## config.mk

```make
export PLATFORM = asap7
export DESIGN_NAME = ahb_wr_fifo_ctrl
export DESIGN_NICKNAME = d
export VERILOG_FILES = /design/src/rtl/ahb_bridge_pkg.sv /design/src/rtl/ahb_addr_capture.sv /design/src/rtl/ahb_wr_fifo_ctrl.sv
export SDC_FILE = /design/constraint.sdc
export NUM_CORES = 1
export LEC_CHECK = 0
export BUFFER_PORTS_ARGS = -buffer_cell BUFx2_ASAP7_75t_R
export CAP_MARGIN = 20
export CORE_MARGIN = 2
export CORE_UTILIZATION = 43
export CORNER = TC
export CTS_CLUSTER_DIAMETER = 50
export CTS_CLUSTER_SIZE = 16
export DETAILED_ROUTE_END_ITERATION = 10
export HOLD_SLACK_MARGIN = 3.0
export PLACE_DENSITY = 0.87
export SLEW_MARGIN = 20
export SYNTH_ARGS = -nofsm -noshare
export SYNTH_HDL_FRONTEND = slang
export SYNTH_SLANG_ARGS = --single-unit
export TNS_END_PERCENT = 100
```

## constraint.sdc

```tcl
# times in ps, capacitances in fF
create_clock -name i_w_clk -period 280 [get_ports i_w_clk]
set_clock_uncertainty 20 [all_clocks]
set_input_delay 14 -clock i_w_clk [delete_from_list [all_inputs] [get_ports i_w_clk]]
set_output_delay 14 -clock i_w_clk [all_outputs]
set_load 2 [all_outputs]
```

## src/rtl/ahb_bridge_pkg.sv

```systemverilog
// Shared definitions for the AHB2AHB bridge source-domain write controller.
// Covers HTRANS codes, controller states, FIFO entry layout and transfer legality.
package ahb_bridge_pkg;

  localparam logic [1:0] HTRANS_IDLE   = 2'b00;
  localparam logic [1:0] HTRANS_BUSY   = 2'b01;
  localparam logic [1:0] HTRANS_NONSEQ = 2'b10;
  localparam logic [1:0] HTRANS_SEQ    = 2'b11;

  typedef enum logic [2:0] {
    StIdle,
    StWrData,
    StRdPush,
    StRdWait,
    StRdDone,
    StErr1,
    StErr2
  } state_e;

  // Entry field offsets for the default 32-bit address / 32-bit data layout.
  localparam int unsigned DATA_LSB = 0;
  localparam int unsigned ADDR_LSB = 32;
  localparam int unsigned SIZE_LSB = 64;
  localparam int unsigned WR_BIT   = 67;

  function automatic int unsigned d_size(int unsigned addr_w, int unsigned data_w);
    return 1 + 3 + addr_w + data_w;
  endfunction

  // Sizes above a word, and addresses not aligned to the size, are rejected.
  function automatic logic xfer_legal(logic [2:0] size, logic [1:0] addr_lo);
    logic ok;
    case (size)
      3'd0:    ok = 1'b1;
      3'd1:    ok = ~addr_lo[0];
      3'd2:    ok = (addr_lo == 2'b00);
      default: ok = 1'b0;
    endcase
    return ok;
  endfunction

endpackage

```

## src/rtl/ahb_addr_capture.sv

```systemverilog
// Address-phase decode for the write controller: accept, legality, and the
// registered control fields used during the data phase.
module ahb_addr_capture
  import ahb_bridge_pkg::*;
#(
  parameter int unsigned ADDR_W = 32
) (
  input  logic              clk,
  input  logic              rst,
  input  logic              hsel,
  input  logic [1:0]        htrans,
  input  logic              hwrite,
  input  logic [2:0]        hsize,
  input  logic [ADDR_W-1:0] haddr,
  input  logic              hready,
  input  logic              take,
  output logic              accept,
  output logic              legal,
  output logic              hwrite_q,
  output logic [2:0]        hsize_q,
  output logic [ADDR_W-1:0] haddr_q
);

  assign accept = hsel && hready && ((htrans == HTRANS_NONSEQ) || (htrans == HTRANS_SEQ));
  assign legal  = xfer_legal(hsize, haddr[1:0]);

  always_ff @(posedge clk) begin
    if (rst) begin
      hwrite_q <= 1'b0;
      hsize_q  <= '0;
      haddr_q  <= '0;
    end else if (take) begin
      hwrite_q <= hwrite;
      hsize_q  <= hsize;
      haddr_q  <= haddr;
    end
  end

endmodule

```

## src/rtl/ahb_wr_fifo_ctrl.sv

```systemverilog
// AHB-Lite slave front-end that packs each transfer into one bridge FIFO entry,
// stalls on FIFO full and holds reads until the return path answers.
module ahb_wr_fifo_ctrl
  import ahb_bridge_pkg::*;
#(
  parameter int unsigned ADDR_W  = 32,
  parameter int unsigned DATA_W  = 32,
  parameter int unsigned TIMEOUT = 255,
  localparam int unsigned D_SIZE = d_size(ADDR_W, DATA_W)
) (
  input  logic              i_w_clk,
  input  logic              i_w_rst,
  input  logic              i_hsel,
  input  logic [1:0]        i_htrans,
  input  logic              i_hwrite,
  input  logic [2:0]        i_hsize,
  input  logic [ADDR_W-1:0] i_haddr,
  input  logic [DATA_W-1:0] i_hwdata,
  input  logic              i_hready,
  output logic              o_hreadyout,
  output logic              o_hresp,
  output logic [DATA_W-1:0] o_hrdata,
  input  logic              i_full,
  output logic              o_w_inc,
  output logic [D_SIZE-1:0] o_w_data,
  input  logic              i_rd_valid,
  input  logic              i_rd_err,
  input  logic [DATA_W-1:0] i_rd_data
);

  localparam int unsigned CntW = $clog2(TIMEOUT + 1);
  localparam logic [CntW-1:0] TimeoutCnt = CntW'(TIMEOUT);

  state_e            state_q, state_d, addr_next;
  logic [CntW-1:0]   cnt_q, cnt_d, cnt_inc;
  logic              stale_q, stale_d;
  logic [DATA_W-1:0] hrdata_q, hrdata_d;
  logic              accept, legal, can_take, take;
  logic              hwrite_q;
  logic [2:0]        hsize_q;
  logic [ADDR_W-1:0] haddr_q;

  // A new address phase is only honoured in cycles where this slave drives ready.
  assign can_take = (state_q == StIdle) || (state_q == StRdDone) || (state_q == StErr2) ||
                    ((state_q == StWrData) && !i_full);
  assign take     = accept && can_take;

  ahb_addr_capture #(
    .ADDR_W(ADDR_W)
  ) u_addr_capture (
    .clk     (i_w_clk),
    .rst     (i_w_rst),
    .hsel    (i_hsel),
    .htrans  (i_htrans),
    .hwrite  (i_hwrite),
    .hsize   (i_hsize),
    .haddr   (i_haddr),
    .hready  (i_hready),
    .take    (take),
    .accept  (accept),
    .legal   (legal),
    .hwrite_q(hwrite_q),
    .hsize_q (hsize_q),
    .haddr_q (haddr_q)
  );

  always_comb begin
    if (!take)         addr_next = StIdle;
    else if (!legal)   addr_next = StErr1;
    else if (i_hwrite) addr_next = StWrData;
    else               addr_next = StRdPush;
  end

  assign cnt_inc  = (cnt_q == TimeoutCnt) ? cnt_q : cnt_q + CntW'(1);
  assign o_hrdata = hrdata_q;

  always_comb begin
    state_d     = state_q;
    cnt_d       = cnt_q;
    stale_d     = stale_q;
    hrdata_d    = hrdata_q;
    o_hreadyout = 1'b1;
    o_hresp     = 1'b0;
    o_w_inc     = 1'b0;
    o_w_data    = '0;
    // The return path is in order: the first return after a timeout belongs to it.
    if (stale_q && i_rd_valid) stale_d = 1'b0;
    unique case (state_q)
      StIdle: state_d = addr_next;
      StWrData: begin
        o_hreadyout = !i_full;
        o_w_inc     = !i_full;
        o_w_data    = {hwrite_q, hsize_q, haddr_q, i_hwdata};
        if (!i_full) state_d = addr_next;
      end
      StRdPush: begin
        o_hreadyout = 1'b0;
        o_w_inc     = !i_full;
        o_w_data    = {hwrite_q, hsize_q, haddr_q, {DATA_W{1'b0}}};
        cnt_d       = '0;
        if (!i_full) state_d = StRdWait;
      end
      StRdWait: begin
        o_hreadyout = 1'b0;
        cnt_d       = cnt_inc;
        if (i_rd_valid && !stale_q) begin
          if (i_rd_err) begin
            state_d = StErr1;
          end else begin
            hrdata_d = i_rd_data;
            state_d  = StRdDone;
          end
        end else if (cnt_inc == TimeoutCnt) begin
          state_d = StErr1;
          stale_d = 1'b1;
        end
      end
      StRdDone: state_d = addr_next;
      StErr1: begin
        o_hreadyout = 1'b0;
        o_hresp     = 1'b1;
        state_d     = StErr2;
      end
      StErr2: begin
        o_hresp = 1'b1;
        state_d = addr_next;
      end
      default: state_d = StIdle;
    endcase
  end

  always_ff @(posedge i_w_clk) begin
    if (i_w_rst) begin
      state_q  <= StIdle;
      cnt_q    <= '0;
      stale_q  <= 1'b0;
      hrdata_q <= '0;
    end else begin
      state_q  <= state_d;
      cnt_q    <= cnt_d;
      stale_q  <= stale_d;
      hrdata_q <= hrdata_d;
    end
  end

endmodule

```

Yosys cells after proc, flatten, opt, wreduce, memory -nomap -nowiden:

Index checks and enable logic that the tools add are counted.

* register bits: 80
* latch bits: 0
* bits in writable memories: 0
* ROM bits: 0
* input port bits: 109
* output and inout bits: 103
* logic and storage cells: 67
* memories: 0

* $add $sub $neg: 1
* multiply operators: 0
* div/mod/pow operators: 0
* magnitude comparators: 0
* equality and inequality tests: 15
* shift-type cells: 0
* multiplexer cells: 20
* bitwise operators: 2
* reductions and logical operators: 22

Operator list (number)
* $pmux W68 S2: 1
* $mux W3: 6
* $eq A8 B8 Y1 const B: 2
* $pmux W8 S2: 1
* $pmux W3 S5: 1
* $eq A3 B2 Y1 const B: 3
* $eq A3 B3 Y1 const B: 3
* $add A8 B1 Y8 const B: 1
* $mux W8: 1
* $mux W1: 7
* $eq A3 B1 Y1 const B: 2
* $logic_and A1 B1 Y1: 6
* $logic_not A3 Y1: 2
* $reduce_and A3 Y1: 2
* $reduce_or A3 Y1: 2
* $eq A2 B2 Y1 const B: 2
* $logic_or A1 B1 Y1: 4
* $ne A2 B2 Y1 const B: 2
* $reduce_or A2 Y1: 2
* $ne A3 B3 Y1 const B: 1
* $pmux W1 S3: 1
* $logic_not A1 Y1: 2
* $logic_not A2 Y1: 1
* $mux W2: 1
* 3 further kinds: 4

Logic depth before layout (Yosys ltp):

Gate-level depths: netlist (run 1).

* depth after elaboration: 8
* gate-level depth with buffers: 8
* depth with buffers taken out: 5

Cells and area by module:

Synthesis (run 1) repeated with hierarchy kept, for this count alone.

* cell total of the unflattened synthesis: 517
* area, all modules: 61.469 um^2

By module, submodules not included
* ahb_wr_fifo_ctrl: instances 1, cells an instance 321, area an instance 36.683 um^2, seq. area each 12.830 um^2
* ahb_addr_capture: instances 1, cells an instance 196, area an instance 24.786 um^2, seq. area each 10.498 um^2

Worst setup path after synthesis (run 1):

No wires, ideal clock.

* kind: register -> register
* start: register cnt_q[2]
* end: register state_q[2]
* setup time: 20.3 ps
* arrival time: 244.2 ps
* required time: 239.7 ps
* slack: -4.5 ps
* stages on the path, launching flop included: 6
* buffers on the path: 0
* clock period less this slack: 284.5 ps
* cell sequence: DFFHQNx1 OR5x1 OR3x1 AO221x1 NAND2x1 AND3x1

* longest elaborated chain between the ends: 5
* elaborated cells on any way between the ends: 6
* classes of those cells: 1 x add/sub; 3 x eq/ne; 1 x mux; 1 x reduce/logical

Ends and longest elaborated chain
* start: declaration: RTL line ahb_wr_fifo_ctrl.sv:35 `logic [CntW-1:0] cnt_q, cnt_d, cnt_inc;`
* start signal: assignment: RTL line ahb_wr_fifo_ctrl.sv:140 `cnt_q <= cnt_d;`
* $add A8 B1 Y8 / $eq A8 B8 Y1 (equally long branches): RTL line ahb_wr_fifo_ctrl.sv:74 `assign cnt_inc = (cnt_q == TimeoutCnt) ? cnt_q : cnt_q + CntW'(1);`
* $mux W8 (*): RTL line ahb_wr_fifo_ctrl.sv:74
* $eq A8 B8 Y1 (*): RTL line ahb_wr_fifo_ctrl.sv:113 `end else if (cnt_inc == TimeoutCnt) begin`
* $ne A3 B3 Y1 (no line) (*)
* $reduce_and A3 Y1 (no line) (*)
* end signal: assignment: RTL line ahb_wr_fifo_ctrl.sv:134 `state_q <= StIdle;`
* end signal: assignment: RTL line ahb_wr_fifo_ctrl.sv:139 `state_q <= state_d;`
* end: declaration: RTL line ahb_wr_fifo_ctrl.sv:34 `state_e state_q, state_d, addr_next;`

Every way passes the cells marked *; elsewhere a longest branch is shown, timed or not.
A chain may end at the register's enable or synchronous reset.

Final worst setup path (run 1):

* start: register state_q[0]
* end: output port o_w_data[29]

* longest elaborated chain between the ends: 2
* elaborated cells on any way between the ends: 3
* classes of those cells: 2 x eq/ne; 1 x mux

Ends and longest elaborated chain
* $eq A3 B2 Y1 / $eq A3 B1 Y1 (equally long branches): RTL line ahb_wr_fifo_ctrl.sv:88 `unique case (state_q)`
* $pmux W68 S2 (*): RTL line ahb_wr_fifo_ctrl.sv:88
* end: declaration: RTL line ahb_wr_fifo_ctrl.sv:25 `output logic [D_SIZE-1:0] o_w_data,`

Marked as above.

==> flow_summary.toml, run 1 <==
[synth]
yosys-top-cells-area = "DFFHQNx1_ASAP7_75t_R (42%), OA211x2_ASAP7_75t_R (15%), NAND2x1_ASAP7_75t_R (12%), NOR2x1_ASAP7_75t_R (6.6%), AND2x2_ASAP7_75t_R (5.6%)"
most_used_standard_cells_in_the_synthesized_netlist = "DFFHQNx1_ASAP7_75t_R (80), NAND2x1_ASAP7_75t_R (76), OA211x2_ASAP7_75t_R (70), INVx1_ASAP7_75t_R (42), NOR2x1_ASAP7_75t_R (42)"
ys_ff_latch = 80
number_of_warnings_printed_during_yosys_synthesis = 1
synth.lib_cells_used.distinct = 26
synth_flop_cell = "DFFHQNx1_ASAP7_75t_R"
synth.cell_area_um2 = 55.8
post_synth_inst_count = 439
netlist.area_leader.share_pct = 41.8
sequential_element_share_of_the_synthesized_area_pct = 41.8
synth_fp_nets = 548
synth_top_area_cell = "DFFHQNx1_ASAP7_75t_R"
post-synth-top-count-cell = "DFFHQNx1_ASAP7_75t_R"
synthArstFlopShare_pct = 0
syn_area_per_cell_um2 = 0.127

[global_route]
global_route.usage.m2_pct = 17.6
grt_max_degree = 74
overflow_left_after_global_routing = 0
grt_use_total_pct = 9.40
first_pass_grt_wire_length_mm = 2.81
global_route.usage.m3_pct = 19.7
grt_busiest_layer = "M3"
grt_use_m4_pct = 3.47
vias_in_the_first_global_route = 5491

[final_layout]
syn_to_final_growth_pct = 74.4
antenna-diode-count = 0
design.final.nets = 998
fraction_of_layout_instances_using_a_drive_strength_above_1_pct = 69.8

[critical_path]
crit_arrival_ps = 283
worstSetupEndpointType = "output pin"
ff2ff_setup_slack_ps = -23
start_kind = "flip-flop"
reg2reg_capture_point = "u_addr_capture.haddr_q[16]"
cp.required_ps = 246
worst-r2r-cell-count = 9
critPathMaxFanout = 32
worst-setup-path-type = "reg2out"
r2r_start = "state_q[0]"

[floorplanning]
design.die.area_um2 = 237
initial_utilization_pct = 44.6
num_io_pins = 212
fp.dieW_um = 15.4
fp.coreArea_um2 = 125
std_cell_rows = 41
chipHeight_um = 15.4

[clock_tree]
clock_tree.root_cell = "BUFx4_ASAP7_75t_R"
clkLatencyLatePin_ps = 65
cts_tree = "done"
cts_buf_count = 9
worst_setup_hold_path_clk_slew_ps = 26
clock_sink_count = 80
clockBufferDepth = 2
htreeDepth = 3

[detailed_routing]
drt_wl_total_mm = 2.17
firstDrtPassIters = 4
drt.antenna.violating_nets = 0
wl_per_cell_um = 2.23
vias = 6234
drc = 0
dr.first_iter.drc_count = 119
via_per_inst = 6.39

[hold_path]
min_delay_worst_endpoint = "o_hrdata[16]"
worstHoldPathType = "in2reg"
hold_path_startpoint = "i_rd_data[16]"
min_path_cells = 5

[pwr]
comb_power_share_pct = 20.4
power.static_leakage_uw = 0.107
switching_share_pct = 24.4
power.internal_uw = 604
pwr_density_cell_nw_per_um2 = 8210
power.clock.fraction_pct = 35.0
power.ir.vdd_worst_uv = 6270
share_seq_of_total_power_pct = 44.6
p_switching_uw = 195

[timing]
post-route-min-period_ps = 317
finalSetupViolCount = 108
timing_worst_slew_pin_value_ps = 107
rsz0062_at_grt = "true"
worst_slack_ps = -37.1
report.final.hold_viol_count = 0
hold_ws_ps = 9.78
setup-tns-final_ps = -2668
layout_worst_path_cycle_share_pct = 113
timing.fmax_ghz = 3.15
timing.slew.headroom_pct = 66.6
timing.final.max_slew_violations = 0

[placement]
globalplace.congestion = 0.558
port-buffer-count = 210
post-dp-hpwl_mm = 1.28

[status]
violations_in_the_final_reports = "setup timing"
result_of_the_run = "complete, but fails checks"

[job]
max_cap_violations = 0
[power by group through the flow]
stage,clock network (µW),registers (µW),logic (µW)
after global routing,292,357,169
after floorplan,0,369,51.6
after global placement,0,370,88.4
after CTS,280,356,132
final,279,356,163
after detailed placement,0,370,89.8
[metrics by stage]
step                      instance area (µm²)  power, µW  instances  setup slack, ps  util, %
after floorplan                          55.8        421        439            -3.53        -
after global placement                   73.1        458        719             9.42     58.5
after detailed placement                 73.1        460        719             4.44     58.5
after CTS                                88.5        768        894            -30.2     70.9
after global routing                     97.3        818        976            -48.0     77.9
final                                    97.3        799        976            -37.1     77.9
[worst max-delay path, cell delays in order, from the launching register on]
cell	delay, ps
DFFHQNx1_ASAP7_75t_R	57
BUFx3_ASAP7_75t_R	26
INVx1_ASAP7_75t_R	12
AND3x1_ASAP7_75t_R	28
BUFx10_ASAP7_75t_R	27
AND2x2_ASAP7_75t_R	31
BUFx2_ASAP7_75t_R	22
[repair_timing]
item / in CTS / in global routing
endpoints found under the hold margin: 77 / 67
hold buffers: 150 / 66
pin swaps: 3 / 3
setup buffers: 6 / 9
gates resized for setup: 56 / 46
gates cloned: 3 / 7
endpoints found under the setup margin: 70 / 123
[registers in the layout, summed over array words and instances (netlist names)]
register / count
o_hrdata: 32
cnt_q: 8
state_q: 3
u_addr_capture.hsize_q: 3
u_addr_capture.haddr_q: 32
stale_q: 1
u_addr_capture.hwrite_q: 1
[cell type report]
| class | instances | area, µm² |
|---|---|---|
| fill | 469 | 27.7 |
| tap | 82 | 2.39 |
| sequential | 80 | 23.3 |
| clock buffer | 14 | 2.19 |
| multi-input combinational | 283 | 29.1 |
| timing repair buffer | 472 | 38.2 |
| clock inverter | 2 | 0.146 |
| inverter | 43 | 1.91 |
[routing by layer]
layer | wire, µm | vias to the layer above
M6 | 0 | 0
M2 | 641 | 3213
M7 | 0 | -
M3 | 1080 | 497
M4 | 243 | 166
M1 | - | 2358
M5 | 207 | 0
[kinds of logic after synthesis]
logic type	share of synthesized area (%)
and+or+nand+nor	28.9
AOI/OAI and AO/OA	20.6
DFF	41.8
buffers and inverters	8.08
xor gates and xnor gates	0.575
[cell usage in the layout, fill, tap and decap left out, types with 5 or more instances in the layout]
master and count:
AND2x2_ASAP7_75t_R 31, AND2x4_ASAP7_75t_R 5, AND3x1_ASAP7_75t_R 8, AO21x1_ASAP7_75t_R 9, AO221x1_ASAP7_75t_R 6, BUFx12f_ASAP7_75t_R 6, BUFx2_ASAP7_75t_R 394, BUFx3_ASAP7_75t_R 47
BUFx4_ASAP7_75t_R 9, BUFx4f_ASAP7_75t_R 5, BUFx6f_ASAP7_75t_R 20, DFFHQNx1_ASAP7_75t_R 79, INVx1_ASAP7_75t_R 41, NAND2x1_ASAP7_75t_R 74, NOR2x1_ASAP7_75t_R 32, NOR2x2_ASAP7_75t_R 10
OA211x2_ASAP7_75t_R 70, OA21x2_ASAP7_75t_R 7, OR2x2_ASAP7_75t_R 5, OR3x1_ASAP7_75t_R 8
[worst max-delay path by stage]
stage | startpoint | to | cells past startpoint
final | state_q[0] | o_w_data[29] | 6
after global routing | state_q[0] | o_w_data[29] | 6
after CTS | state_q[0] | o_w_data[59] | 6
after detailed placement | cnt_q[0] | stale_q | 5
after global placement | state_q[2] | o_hrdata[18] | 4
after floorplan | cnt_q[2] | state_q[2] | 5
No activity file was read; power rests on OpenSTA's default activity.
==> inputs of run 2 (changes only) <==
--- a/config.mk
+++ b/config.mk
@@ -14,7 +14,7 @@
 export CTS_CLUSTER_SIZE = 16
 export DETAILED_ROUTE_END_ITERATION = 10
 export HOLD_SLACK_MARGIN = 3.0
-export PLACE_DENSITY = 0.87
+export PLACE_DENSITY = 0.83
 export SLEW_MARGIN = 20
 export SYNTH_ARGS = -nofsm -noshare
 export SYNTH_HDL_FRONTEND = slang
==> constraint.sdc (replaced) <==
# times in ps, capacitances in fF
create_clock -name i_w_clk -period 280 [get_ports i_w_clk]
set_clock_uncertainty 20 [all_clocks]
set_input_delay 70 -clock i_w_clk [delete_from_list [all_inputs] [get_ports i_w_clk]]
set_output_delay 70 -clock i_w_clk [all_outputs]
set_load 2 [all_outputs]
==> run 2 against run 1 <==
Against the previous run: the flow still finishes with violations (setup timing); sequential power hardly changed; setup slack got worse by 25 ps; core utilization down 8.6 points; combinational power decreased by 27%; maximum frequency decreased by 7.4%; total power fell by 16%; critical endpoint is now o_w_data[58]; largest cell class is now multi-input combinational cells; largest power group unchanged.
==> flow_summary.toml, run 2 (synthesized netlist as in run 1, its figures left out) <==
[timing]
timing.final.max_slew_violations = 0
worst_slack_ps = -62.4
timing.fmax_ghz = 2.92
post-route-min-period_ps = 342
timing.slew.headroom_pct = 76.7
report.final.hold_viol_count = 0
layout_worst_path_cycle_share_pct = 122
rsz0062_at_grt = "true"
finalSetupViolCount = 132
timing_worst_slew_pin_value_ps = 74.6

[final_layout]
design.final.nets = 799
design_area_um2 = 86.5
multi_input_area_um2 = 30.7
syn_to_final_growth_pct = 55.1
combined_flip_flop_and_latch_cell_area_um2 = 23.3
fillCellCount = 560
mostFrequentLayoutCell = "BUFx2_ASAP7_75t_R"
layout.cells.most_common_list = "BUFx2_ASAP7_75t_R (140), DFFHQNx1_ASAP7_75t_R (80), OA211x2_ASAP7_75t_R (70), BUFx3_ASAP7_75t_R (68), BUFx6f_ASAP7_75t_R (56)"
fraction_of_layout_instances_using_a_drive_strength_above_1_pct = 63.4
antenna-diode-count = 0

[critical_path]
start_kind = "flip-flop"
cp.required_ps = 190
r2r_start = "state_q[0]"
critPathMaxFanout = 16
crit_arrival_ps = 252
timing.critical_path.slowest_stage_cell = "DFFHQNx1_ASAP7_75t_R"
critical_path.cell_chain = "XOR2x2 > NAND2x2 > BUFx12f > NOR2x1 > BUFx3"
worstSetupEndpointType = "output pin"
crit_start = "state_q[1]"
worst-setup-path-type = "reg2out"
cp_slowest_stage_delay_ps = 62

[global_route]
grt_use_total_pct = 7.97
vias_in_the_first_global_route = 4635
overflow_left_after_global_routing = 0
grt_max_degree = 31
first_pass_grt_wire_length_mm = 2.39

[job]
max_cap_violations = 0

[clock_tree]
cts_tree = "done"
htreeDepth = 3
cts_hold_buffers = 0
cts_buf_count = 9
clock_tree.root_cell = "BUFx4_ASAP7_75t_R"
worst_setup_hold_path_clk_slew_ps = 23
clockBufferDepth = 2
clock_sink_count = 80
clkLatencyLatePin_ps = 62

[placement]
post_dp_cell_area_um2 = 74.7
post-dp-hpwl_mm = 1.31
port-buffer-count = 210
globalplace.congestion = 0.576
post-place-ws_ps = -6.21

[floorplanning]
fp.dieW_um = 15.4
num_io_pins = 212
chipHeight_um = 15.4
design.die.area_um2 = 237
std_cell_rows = 41
fp.coreArea_um2 = 125
initial_utilization_pct = 44.6

[detailed_routing]
firstDrtPassIters = 4
via_per_inst = 6.55
wl_per_cell_um = 2.34
drt_wl_total_mm = 1.81
drc = 0
drt.antenna.violating_nets = 0
vias = 5071
dr.first_iter.drc_count = 96

[pwr]
power.static_leakage_uw = 0.107
power.ir.vdd_worst_uv = 5450
pwr_density_cell_nw_per_um2 = 7740

[status]
violations_in_the_final_reports = "setup timing"
result_of_the_run = "complete, but fails checks"

[hold_path]
hold_path_startpoint = "i_haddr[2]"
worstHoldPathType = "in2reg"
-- run 2: what timing repair did --
| item | 4_1_cts | 5_1_grt |
|---|---|---|
| gates cloned | 3 | 10 |
| endpoints found under the setup margin | 79 | 141 |
| setup buffers | 7 | 13 |
| gates resized for setup | 68 | 140 |
| pin swaps | 3 | 27 |
-- run 2: final cells by class --
cell class / instances / area share [%]
well taps: 82 / 2.77
clock buffers: 13 / 1.65
repair buffers: 273 / 30.9
inverters: 43 / 2.24
multi-input cells: 283 / 35.5
flip-flops and latches: 80 / 27.0
-- run 2: path summary, 6_finish.rpt --
| kind | to | slack [ps] | cells past startpoint |
|---|---|---|---|
| worst min-delay path | u_addr_capture.haddr_q[2] | 17 | 2 |
| worst max-delay path | o_w_data[58] | -62 | 5 |
| worst max register to register | o_hrdata[17] | -18 | 8 |
| worst min register to register | stale_q | 54 | 2 |
-- run 2: per-stage QoR --
| stage | setup TNS (ps) | instances | hold WS (ps) | power [µW] | utilization, % |
|---|---|---|---|---|---|
| floorplan | -75.5 | 439 | 47.4 | 422 | - |
| global route | -5858 | 774 | 12.6 | 688 | 69.2 |
| finish | -4647 | 774 | 17.3 | 669 | 69.2 |
| global placement | -61.4 | 734 | 53.7 | 463 | 59.8 |
| CTS | -4073 | 756 | 15.8 | 654 | 63.2 |
| detailed placement | -179 | 734 | 54.6 | 464 | 59.8 |
-- run 2: where the power goes --
group / switching (µW) / internal [µW] / total [µW]
combinational: 49.2 / 69.5 / 119
clock: 104 / 89.3 / 194
sequential: 8.52 / 348 / 357
-- run 2: routing by layer --
metal | vias up | wire, µm | global-route usage (%)
M1 | 1957 | - | -
M2 | 2632 | 620 | 16.2
M3 | 365 | 788 | 14.4
M4 | 115 | 234 | 4.13
M5 | 2 | 166 | 4.74
M6 | 0 | 0 | 0
M7 | - | 0 | 0
-- run 2: critical path: cells and delay by family, from the launching register on --
family        cells  cell delay [ps]
xor+xnor          1               46
buf+inv           2               46
simple gates      2               31
flops             1               62
